### config.mk
export PLATFORM = ihp-sg13g2
export DESIGN_NAME = alu_seq
export DESIGN_NICKNAME = d
export VERILOG_FILES = /design/src/rtl/alu_seq_pkg.sv /design/src/rtl/alu_seq_mul.sv /design/src/rtl/alu_seq.sv
export SDC_FILE = /design/constraint.sdc
export NUM_CORES = 1
export LEC_CHECK = 0
export BUFFER_PORTS_ARGS = -buffer_cell sg13g2_buf_2
export CORE_MARGIN = 25
export CORE_UTILIZATION = 50
export CTS_BUF_LIST = sg13g2_buf_2 sg13g2_buf_4 sg13g2_buf_8
export DETAILED_ROUTE_END_ITERATION = 10
export PLACE_DENSITY = 0.71
export SLEW_MARGIN = 10
export SYNTH_ARGS = -nofsm -noshare
export SYNTH_HDL_FRONTEND = slang
export SYNTH_HIERARCHICAL = 1
export SYNTH_SLANG_ARGS = --single-unit
### constraint.sdc
create_clock -name clk -period 7.4 [get_ports clk]
set_input_delay 0.74 -clock clk [delete_from_list [all_inputs] [get_ports clk]]
set_output_delay 0.74 -clock clk [all_outputs]
set_load 0.05 [all_outputs]
### src/rtl/alu_seq_pkg.sv
// Shared definitions for the sequential ALU: opcodes, multiplier FSM states
// and bit positions of the registered flag vector.
package alu_seq_pkg;

  localparam logic [3:0] ALU_AND  = 4'b0000;
  localparam logic [3:0] ALU_OR   = 4'b0001;
  localparam logic [3:0] ALU_ADD  = 4'b0010;
  localparam logic [3:0] ALU_XOR  = 4'b0011;
  localparam logic [3:0] ALU_NOR  = 4'b0100;
  localparam logic [3:0] ALU_SUB  = 4'b0110;
  localparam logic [3:0] ALU_SLT  = 4'b0111;
  localparam logic [3:0] ALU_SLL  = 4'b1000;
  localparam logic [3:0] ALU_SRL  = 4'b1001;
  localparam logic [3:0] ALU_SRA  = 4'b1010;
  localparam logic [3:0] ALU_SLTU = 4'b1011;
  localparam logic [3:0] ALU_MUL  = 4'b1100;

  typedef enum logic {
    S_IDLE = 1'b0,
    S_MUL  = 1'b1
  } mul_state_t;

  // zero is not stored; it is decoded from the registered result
  localparam int FLAG_CARRY = 0;
  localparam int FLAG_OVF   = 1;
  localparam int FLAG_ILL   = 2;
  typedef logic [2:0] flags_t;

endpackage

### src/rtl/alu_seq_mul.sv
// Iterative shift-add multiplier: one bit of b per cycle, WIDTH iterations,
// holds its final product with done=1 until the owner acknowledges it.
module alu_seq_mul
  import alu_seq_pkg::*;
#(
  parameter int WIDTH = 32
) (
  input  logic             clk,
  input  logic             reset,
  input  logic             start,
  input  logic             ack,
  input  logic [WIDTH-1:0] a,
  input  logic [WIDTH-1:0] b,
  output logic             done,
  output logic [WIDTH-1:0] product,
  output mul_state_t       state
);

  localparam int CW = $clog2(WIDTH);

  mul_state_t       state_q, state_d;
  logic [CW-1:0]    cnt_q;
  logic [WIDTH-1:0] acc_q, mcand_q, mplier_q, step;

  // The last iteration is folded into the combinational product, so with
  // the counter at zero the registers freeze and the product stays valid.
  assign step    = acc_q + (mplier_q[0] ? mcand_q : '0);
  assign done    = (state_q == S_MUL) && (cnt_q == '0);
  assign product = step;
  assign state   = state_q;

  always_comb begin
    state_d = state_q;
    case (state_q)
      S_IDLE:  if (start) state_d = S_MUL;
      S_MUL:   if (done && ack) state_d = S_IDLE;
      default: state_d = S_IDLE;
    endcase
  end

  always_ff @(posedge clk) begin
    if (reset) begin
      state_q  <= S_IDLE;
      cnt_q    <= '0;
      acc_q    <= '0;
      mcand_q  <= '0;
      mplier_q <= '0;
    end else begin
      state_q <= state_d;
      if (state_q == S_IDLE && start) begin
        cnt_q    <= CW'(WIDTH - 1);
        acc_q    <= '0;
        mcand_q  <= a;
        mplier_q <= b;
      end else if (state_q == S_MUL && cnt_q != '0) begin
        cnt_q    <= cnt_q - CW'(1);
        acc_q    <= step;
        mcand_q  <= mcand_q << 1;
        mplier_q <= mplier_q >> 1;
      end
    end
  end

endmodule

### src/rtl/alu_seq.sv
// Registered ALU with valid/ready on both sides; single-cycle ops load the
// output register directly, MUL goes through the iterative multiplier.
module alu_seq
  import alu_seq_pkg::*;
#(
  parameter int WIDTH = 32,
  parameter int SHW   = 5
) (
  input  logic             clk,
  input  logic             reset,
  input  logic             in_valid,
  output logic             in_ready,
  input  logic [3:0]       aluop,
  input  logic [WIDTH-1:0] a,
  input  logic [WIDTH-1:0] b,
  output logic             out_valid,
  input  logic             out_ready,
  output logic [WIDTH-1:0] result,
  output logic             zero,
  output logic             carry,
  output logic             overflow,
  output logic             illegal,
  output logic             busy
);

  mul_state_t       mul_state;
  logic             mul_done, mul_ack, start_mul, accept, load_alu, load_mul;
  logic [WIDTH-1:0] mul_product;
  flags_t           flags_q;

  logic             is_sub;
  logic [WIDTH-1:0] b_eff;
  logic [WIDTH:0]   sum;
  logic [SHW-1:0]   shamt;
  logic [WIDTH-1:0] alu_res;
  flags_t           alu_flags;

  // Handshake: a transfer happens on an edge where valid & ready are both 1.
  // in_ready never depends on in_valid; out_valid/result/flags stay frozen
  // while out_valid & !out_ready, and a drain may coincide with a new load.
  assign busy      = (mul_state == S_MUL);
  assign in_ready  = !busy && (!out_valid || out_ready);
  assign accept    = in_valid && in_ready;
  assign start_mul = accept && (aluop == ALU_MUL);
  assign load_alu  = accept && (aluop != ALU_MUL);
  assign mul_ack   = !out_valid || out_ready;
  assign load_mul  = mul_done && mul_ack;

  alu_seq_mul #(.WIDTH(WIDTH)) u_mul (
    .clk     (clk),
    .reset   (reset),
    .start   (start_mul),
    .ack     (mul_ack),
    .a       (a),
    .b       (b),
    .done    (mul_done),
    .product (mul_product),
    .state   (mul_state)
  );

  // SUB is a + ~b + 1, so bit WIDTH is carry for ADD and not-borrow for SUB
  assign is_sub = (aluop == ALU_SUB);
  assign b_eff  = is_sub ? ~b : b;
  assign sum    = {1'b0, a} + {1'b0, b_eff} + {{WIDTH{1'b0}}, is_sub};
  assign shamt  = b[SHW-1:0];

  always_comb begin
    alu_res   = '0;
    alu_flags = '0;
    case (aluop)
      ALU_AND:  alu_res = a & b;
      ALU_OR:   alu_res = a | b;
      ALU_XOR:  alu_res = a ^ b;
      ALU_NOR:  alu_res = ~(a | b);
      ALU_ADD, ALU_SUB: begin
        alu_res               = sum[WIDTH-1:0];
        alu_flags[FLAG_CARRY] = sum[WIDTH];
        alu_flags[FLAG_OVF]   = (a[WIDTH-1] == b_eff[WIDTH-1]) &&
                                (sum[WIDTH-1] != a[WIDTH-1]);
      end
      ALU_SLT:  alu_res = {{(WIDTH-1){1'b0}}, ($signed(a) < $signed(b))};
      ALU_SLTU: alu_res = {{(WIDTH-1){1'b0}}, (a < b)};
      ALU_SLL:  alu_res = a << shamt;
      ALU_SRL:  alu_res = a >> shamt;
      ALU_SRA:  alu_res = $signed(a) >>> shamt;
      ALU_MUL:  alu_res = '0;
      default:  alu_flags[FLAG_ILL] = 1'b1;
    endcase
  end

  always_ff @(posedge clk) begin
    if (reset) begin
      out_valid <= 1'b0;
      result    <= '0;
      flags_q   <= '0;
    end else if (load_alu) begin
      out_valid <= 1'b1;
      result    <= alu_res;
      flags_q   <= alu_flags;
    end else if (load_mul) begin
      out_valid <= 1'b1;
      result    <= mul_product;
      flags_q   <= '0;
    end else if (out_ready) begin
      out_valid <= 1'b0;
    end
  end

  assign zero     = (result == '0);
  assign carry    = flags_q[FLAG_CARRY];
  assign overflow = flags_q[FLAG_OVF];
  assign illegal  = flags_q[FLAG_ILL];

endmodule

==> results of run 1 <==
## how the worst max path moves through the flow
stage | endpoint | depth (start not counted) | from | slack (ns)
after global routing | result[30] | 18 | aluop[2] | 3.43
after CTS | flags_q[1] | 20 | aluop[2] | 3.76
after global placement | flags_q[1] | 17 | aluop[2] | 3.60
after floorplan | result[30] | 21 | aluop[2] | 4.35
after detailed placement | flags_q[1] | 20 | aluop[2] | 3.43
final | flags_q[1] | 20 | aluop[2] | 3.63
## flip-flops by register name, indices dropped and copies added (netlist names)
| signal | flops |
|---|---|
| u_mul/state | 1 |
| out_valid | 1 |
| flags_q | 3 |
| u_mul/mplier_q | 32 |
| u_mul/acc_q | 32 |
| u_mul/mcand_q | 32 |
| result | 32 |
| u_mul/cnt_q | 5 |
## per-layer routing
layer	share of wire, %	track usage, %
Metal3	46	23.0
Metal5	1.5	0.548
Metal4	10	1.57
Metal2	42	30.9
## layout by cell type, fill, tap and decap left out, types with 4 or more instances in the layout
cell type,synthesis,layout
nor2_1,342,342
nand2_1,316,316
buf_1,280,298
a21oi_1,286,286
o21ai_1,274,274
a22oi_1,151,151
xnor2_1,144,144
dfrbpq_1,138,138
tiehi,2,138
buf_2,33,110
mux2_1,105,105
nor3_1,96,96
inv_1,82,92
a221oi_1,82,82
nand3_1,67,67
and2_1,58,58
nor2b_1,51,51
xor2_1,49,49
buf_8,23,49
nand2b_1,41,41
a21o_1,34,34
nor4_1,32,32
or2_1,31,31
nand4_1,21,21
or3_1,17,17
and3_1,15,15
nand3b_1,14,14
mux4_1,9,9
or4_1,8,8
nor4_2,7,7
a21oi_2,4,4
## metrics by stage
stage	power, W	utilization [%]	worst slack, ns	cell area [µm²]
2_1_floorplan	0.00146	-	4.35	34300
3_3_place_gp	0.00163	52.7	3.60	34300
3_5_place_dp	0.00164	52.7	3.43	34300
4_1_cts	0.00240	54.5	3.76	35500
5_1_grt	0.00250	54.5	3.43	35500
6_report	0.00241	54.5	3.63	35500
## worst max-delay path, cell delays in order
cell and delay (ns):
buf_2 0.10, buf_1 0.16, nand2b_1 0.12, buf_1 0.15, nor2_2 0.20, buf_1 0.23, buf_1 0.23, buf_1 0.23
xnor2_1 0.23, nand2_1 0.15, o21ai_1 0.07, nor3_1 0.09, nor2_1 0.08, o21ai_1 0.06, and4_1 0.17, a22oi_1 0.26
nor4_2 0.12, nor4_2 0.26, mux2_1 0.22, o21ai_1 0.08
## cell type report
class / instances / area share [%]
Inverter: 82 / 1.26
Multi-Input combinational cell: 2266 / 64.6
Tie cell: 138 / 2.82
Clock inverter: 10 / 0.153
Clock buffer: 49 / 3.25
Sequential cell: 138 / 19.0
Timing Repair Buffer: 408 / 8.90
## power by group through the flow
stage | clock network [W] | registers [W] | logic [W]
detailed placement | 0 | 0.00106 | 0.000577
global placement | 0 | 0.00106 | 0.000569
finish | 0.000764 | 0.00105 | 0.000598
floorplan | 0 | 0.00108 | 0.000388
global route | 0.000806 | 0.00105 | 0.000637
CTS | 0.000764 | 0.00105 | 0.000580
## cell families (layout without fill, tap and decap cells)
family	count (synthesis)	in the layout	share of synthesized area, %
muxes	114	114	6.76
other	2	138	0.0436
xor gates and xnor gates	193	193	8.42
DFF	138	138	20.3
AOI/OAI and AO/OA	831	831	25.2
and+or+nand+nor	1128	1128	28.5
buffers and inverters	435	549	10.7
==> impl_metrics.ini, run 1 <==
[detailed_routing]
routedWlPerCell_um = 33.0
first_pass_iters = 5
dr_total_vias = 22000
drc = 0
metal3_length_um = 47000
viasPerCell = 7.13
ant_nets = 0
drt-metal2-wl_um = 43300
wl_metal4_um = 10100
drt_iter0_markers = 2174
wl_um = 102000

[clocking]
cts_root_buffer = buf_8
cts_buffers = 49
clk_pin_slew_worst_paths_ns = 0.03
clk_path_buf_depth = 3
clk_latency_ns = 0.33
cts_post_setup_buffers_inserted = 0
hold_buffers = 0
post_cts_resized = 0
cts_tree = done
cts_sinks = 138
htreeDepth = 5

[synthesis]
synthTopCellsByArea = dfrbpq_1, a21oi_1, o21ai_1
postSynthCellCount = 2841
synth_flop_cell = dfrbpq_1
synth_seq_cells = 138
yosysTopAreaCell = dfrbpq_1
ys_seq_area_share_pct = 20.3
avgSynthCellArea_um2 = 11.7
synth_top_area_share_pct = 20.3
synth_cell_types = 40
synth_top_cells_by_count = nor2_1, nand2_1, a21oi_1
post-synth-top-count-cell = nor2_1
synth_area_um2 = 33300
yosysWarnings = 4

[setup_path]
start_kind = primary input
arrival_ns = 3.96
r2r_slack_ns = 3.79
reg2reg_from = u_mul/mplier_q[0]
r2r_cells = 16
worst_setup_path_end_kind = flip-flop
critical_path_required_ns = 7.59
path_class = primary input to flip-flop
worstPathMaxFanout = 8
r2r_end = result[31]

[hold_path]
hp-start = u_mul/mplier_q[19]
hp-class = flip-flop to flip-flop
whs_endpoint = u_mul/mplier_q[19]
hold_depth = 2

[global_routing]
antenna_found_initial = 0
grt_pass1_wl_um = 151000
grt_pass1_vias = 20800
overflow = 0
grt_usage_pct = 13.8
grt_max_degree = 17

[floorplan]
die_area_um2 = 94900
core_area_um2 = 65200
fp.dieH_um = 308
die_w_um = 308
num_rows = 67
taps = 0
start_util_pct = 51.1
num_io_pins = 111

[layout]
area_growth_pct = 6.72
antenna_cells = 0
multi_input_area_um2 = 22900
drive_gt1_share_pct = 5.79
fillers = 3921
final_cells = 3091
fin_nets = 3155
regArea_um2 = 6760

[flow_run]
maxCapViolCount = 0

[power]
pwr-share-clk_pct = 31.7
power_frac_seq_pct = 43.6
p_per_area_nw_per_um2 = 67.9
p_switching_w = 0.000686
swShare_pct = 28.4
power.leakage_nw = 1980
p_comb_share_pct = 24.8
ir_worst_vdd_v = 0.00216
internal_power_w = 0.00172

[timing]
fanout_violations = 1
rsz0062_at_grt = no
period_share_pct = 50.9
setup_viol = 0
slew_headroom_pct = 68.5
hold_viol = 0
post-route-min-period_ns = 3.77
fmax_mhz = 265
tightest_slew_ns = 0.789
finalHoldWorstSlack_ns = 0.300
clock_skew_ns = 0.0161
tns_ns = 0
slew_violations = 0

[run_status]
violations = fanout limit
status = finished with violations

[place]
numPortBuffers = 110
dp.cells = 3032
hpwl_um = 84500
gp_congestion = 0.650
Power figures use the tool's default switching activity.
==> inputs of run 2 (changes only) <==
Clock period 7.4 ns to 3.6 ns, I/O delays scaled along.
==> run 2 against run 1 <==
The run still ends with fanout limit unresolved. Final cell count rose by 0.32%. Die area is the same. Critical endpoint is now result[31]. Non-clock buffer count is 10 higher. Highest routed layer unchanged. Sequential cell count unchanged.
==> impl_metrics.ini, run 2 (same netlist as run 1, synthesis figures left out) <==
[clocking]
clk_latency_ns = 0.33
cts_post_setup_buffers_inserted = 0
cts_sinks = 138
cts_root_buffer = buf_8
cts_buffers = 49
hold_buffers = 0
htreeDepth = 5
post_cts_resized = 0
clk_pin_slew_worst_paths_ns = 0.03
cts_tree = done
clk_path_buf_depth = 3

[layout]
fin_nets = 3165
mostFrequentLayoutCells = nor2_1, nand2_1, buf_1, a21oi_1, o21ai_1
layout.cells.most_common = nor2_1
antenna_cells = 0
design_area_um2 = 35600
drive_gt1_share_pct = 6.00
area_growth_pct = 7.02

[setup_path]
worstPathMaxFanout = 8
worst_setup_path_end_kind = flip-flop
path_class = flip-flop to flip-flop
critical_path_required_ns = 3.79
reg2reg_from = u_mul/mplier_q[0]
arrival_ns = 3.41
cp-startpoint = u_mul/mplier_q[0]
start_kind = flip-flop

[floorplan]
num_rows = 67
num_io_pins = 111
taps = 0
fp.dieH_um = 308
start_util_pct = 51.1
die_area_um2 = 94900
die_w_um = 308
core_area_um2 = 65200

[power]
ir_worst_vdd_v = 0.00394
p_per_area_nw_per_um2 = 140
power.leakage_nw = 1970

[detailed_routing]
wl_um = 102000
viasPerCell = 7.12
ant_nets = 0
dr_total_vias = 22100
routedWlPerCell_um = 33.0
drc = 0
first_pass_iters = 5
drt_iter0_markers = 2112

[timing]
clock_skew_ns = 0.0239
rsz0062_at_grt = no
setup_viol = 0
tightest_slew_ns = 0.645
post-route-min-period_ns = 3.22
fanout_violations = 1
tns_ns = 0
slew_violations = 0
fmax_mhz = 310
slew_headroom_pct = 74.3
hold_viol = 0
period_share_pct = 89.5
setup_slack_ns = 0.379

[global_routing]
grt_pass1_wl_um = 151000
grt_max_degree = 17
overflow = 0
grt_pass1_vias = 20600
antenna_found_initial = 0
grt_usage_pct = 13.8

[place]
gp_congestion = 0.636
dp_slack_ns = 0.313
placed_cell_area_um2 = 34400
hpwl_um = 84700
numPortBuffers = 110

[run_status]
violations = fanout limit
status = finished with violations

[hold_path]
hp-class = primary input to flip-flop
hp-start = reset

[flow_run]
maxCapViolCount = 0
run 2: layer usage:
metal / global-route usage (%) / vias to the layer above / routed length, µm
Metal1: - / 10300 / -
Metal2: 31.4 / 10100 / 43200
Metal3: 23.2 / 1558 / 47600
Metal4: 0.995 / 107 / 10100
Metal5: 0.490 / - / 1560
run 2: stage by stage:
step	cells	utilization [%]	total power [W]	hold WS, ns
6_report	3101	54.7	0.00497	0.243
5_1_grt	3101	54.7	0.00514	0.196
4_1_cts	3101	54.7	0.00493	0.217
3_5_place_dp	3042	52.8	0.00337	0.292
3_3_place_gp	3042	52.8	0.00335	0.287
2_1_floorplan	2977	-	0.00301	0.278
run 2: critical path, stage by stage, from the launching register on:
cell	delay, ns
dfrbpq_1	0.28
buf_2	0.17
inv_1	0.20
a221oi_1	0.31
a221oi_1	0.20
o21ai_1	0.21
and3_1	0.17
o21ai_1	0.05
a221oi_1	0.31
a221oi_1	0.25
nor4_1	0.19
nand3b_1	0.15
nand2_1	0.08
xnor2_1	0.12
nor3_1	0.17
a21oi_1	0.07
nand2_1	0.07
nand3_1	0.08
run 2: layout make-up:
type / count / area, µm²
sequential: 138 / 6760
multi-input combinational: 2266 / 22900
fill: 3960 / 29500
inverter: 82 / 446
timing repair buffer: 418 / 3260
clock buffer: 49 / 1160
tie: 138 / 1000
clock inverter: 10 / 54.4
run 2: path summary, 6_finish.rpt:
kind	cells past startpoint	endpoint	slack, ns
hold reg to reg	2	u_mul/mplier_q[22]	0.30
setup reg to reg	17	result[31]	0.38
setup / recovery	17	result[31]	0.38
hold / removal	2	u_mul/mcand_q[20]	0.24
run 2: power breakdown:
group	internal [W]	switching [W]
clock	0.00100	0.000568
combinational	0.000414	0.000823
sequential	0.00213	0.0000321
total	0.00355	0.00142
==> inputs of run 3 (changes only) <==
Settings changed: CORE_UTILIZATION 50 to 35, PLACE_DENSITY 0.71 to 0.54.
==> run 3 against run 2 <==
The run still ends with fanout limit unresolved. Sequential power about the same. Critical path depth unchanged. Routed wire length increased by 9.1%. Cell area increased by 0.13%. Via count decreased by 2.7%. Setup slack improved by 0.049 ns. Critical path type unchanged. Largest power group unchanged.
==> impl_metrics.ini, run 3 (same netlist as run 1, synthesis figures left out) <==
[setup_path]
r2r_slack_ns = 0.43
path_depth = 17
critical_path.cell_chain = a22oi_1, o21ai_1, a221oi_1, or3_1, a221oi_1, buf_1, o21ai_1, a221oi_1, a221oi_1, nor4_1, nand3b_1, nand2_1, xnor2_1, nor3_1, a21oi_1, nand2_1, nand3_1
r2r_cells = 17
worstPathMaxFanout = 6
cpMostUsedCell = a221oi_1
worst_setup_path_end_kind = flip-flop
critical_path_required_ns = 3.81
cp_slowest_cell = a221oi_1
cp_num_buf_inv = 1
cp-startpoint = u_mul/mcand_q[0]
path_class = flip-flop to flip-flop
arrival_ns = 3.38
max_stage_delay_ns = 0.45
crit_family = compound AO/OA/AOI/OAI gates
start_kind = flip-flop
reg2reg_from = u_mul/mcand_q[0]
r2r_end = result[31]

[clocking]
clk_pin_slew_worst_paths_ns = 0.03
cts_buffers = 49
cts_post_setup_buffers_inserted = 0
clk_path_buf_depth = 3
cts_sinks = 138
htreeDepth = 5
cts_root_buffer = buf_8
cts_tree = done
post_cts_resized = 0
clk_latency_ns = 0.34
hold_buffers = 0

[power]
p_comb_share_pct = 25.4
power_frac_seq_pct = 43.2
power.leakage_nw = 3740
p_per_area_nw_per_um2 = 140
p_switching_w = 0.00145
ir_worst_vdd_v = 0.00513
swShare_pct = 29.0
pwr-share-clk_pct = 31.4
internal_power_w = 0.00355

[global_routing]
use_metal4_pct = 0.630
grt_use_metal3_pct = 20.0
top_usage_layer = Metal2
grt_pass1_wl_um = 162000
grt_pass1_vias = 20900
grt_usage_pct = 11.2
metal2_usage_pct = 24.4
antenna_found_initial = 0
overflow = 0
grt_max_degree = 17

[layout]
drive_gt1_share_pct = 6.21
layout.cells.most_common = nor2_1
mostFrequentLayoutCells = nor2_1, nand2_1, buf_1, a21oi_1, o21ai_1
antenna_cells = 0
area_growth_pct = 7.16
fin_nets = 3170

[timing]
tns_ns = 0
fmax_mhz = 315
rsz0062_at_grt = no
tightest_slew_ns = 0.731
clock_skew_ns = 0.0110
post-route-min-period_ns = 3.17
fanout_violations = 1
setup_viol = 0
period_share_pct = 88.1
slew_headroom_pct = 70.8
slew_violations = 0
setup_slack_ns = 0.428
hold_viol = 0

[hold_path]
hp-start = reset
hold_depth = 2
hp-class = primary input to flip-flop
whs_endpoint = u_mul/state

[detailed_routing]
ant_nets = 0
dr_total_vias = 21500
routedWlPerCell_um = 36.0
wl_um = 112000
first_pass_iters = 5
drc = 0
drt_iter0_markers = 1758
viasPerCell = 6.92

[place]
gp_congestion = 0.563
hpwl_um = 93100
dp_slack_ns = 0.274
numPortBuffers = 110

[floorplan]
start_util_pct = 35.3
fp.dieH_um = 358
core_area_um2 = 94200
die_area_um2 = 128000
taps = 0
num_rows = 81
die_w_um = 358
num_io_pins = 111

[run_status]
status = finished with violations
violations = fanout limit

[flow_run]
maxCapViolCount = 0
-- run 3: per-stage QoR --
stage                     hold slack (ns)  utilization [%]  total power (W)  instances  instance area [µm²]
after floorplan                     0.278                -          0.00301       2977                34300
after global placement              0.287             36.6          0.00340       3047                34500
after detailed placement            0.294             36.6          0.00341       3047                34500
after CTS                           0.144             37.9          0.00500       3106                35700
after global routing                0.138             37.9          0.00522       3106                35700
final                               0.193             37.9          0.00500       3106                35700
-- run 3: worst max path at each step --
stage / to / slack (ns)
global placement: result[30] / 0.38
global route: result[31] / 0.18
finish: result[31] / 0.43
floorplan: result[30] / 0.93
detailed placement: result[30] / 0.27
CTS: result[31] / 0.49
-- run 3: cell type report --
| cell class | count | area (µm²) |
|---|---|---|
| Clock inverter | 10 | 54.4 |
| Tie cell | 138 | 1000 |
| Clock buffer | 49 | 1160 |
| Sequential cell | 138 | 6760 |
| Timing Repair Buffer | 423 | 3310 |
| Multi-Input combinational cell | 2266 | 22900 |
| Fill cell | 6400 | 58500 |
| Inverter | 82 | 446 |
-- run 3: worst register-to-register path: cells and delay by family, from the launching register on --
kind / cells / stage delay, ns
AO/OA/AOI/OAI: 8 / 1.53
XOR/XNOR: 1 / 0.14
buffers and inverters: 1 / 0.21
flip-flops: 1 / 0.23
AND/OR/NAND/NOR: 7 / 0.93
-- run 3: per-layer routing --
metal	routed length, µm	up-vias	part of all wire [%]
Metal2	48200	10100	43
Metal5	460	-	0.41
Metal3	55300	1008	49
Metal4	7750	55	6.9
Metal1	-	10300	-
-- run 3: power groups by stage --
stage | registers [W] | logic, W | clock network [W]
after global placement | 0.00218 | 0.00123 | 0
after global routing | 0.00216 | 0.00136 | 0.00169
after floorplan | 0.00221 | 0.000798 | 0
after CTS | 0.00216 | 0.00124 | 0.00160
after detailed placement | 0.00218 | 0.00123 | 0
final | 0.00216 | 0.00127 | 0.00157
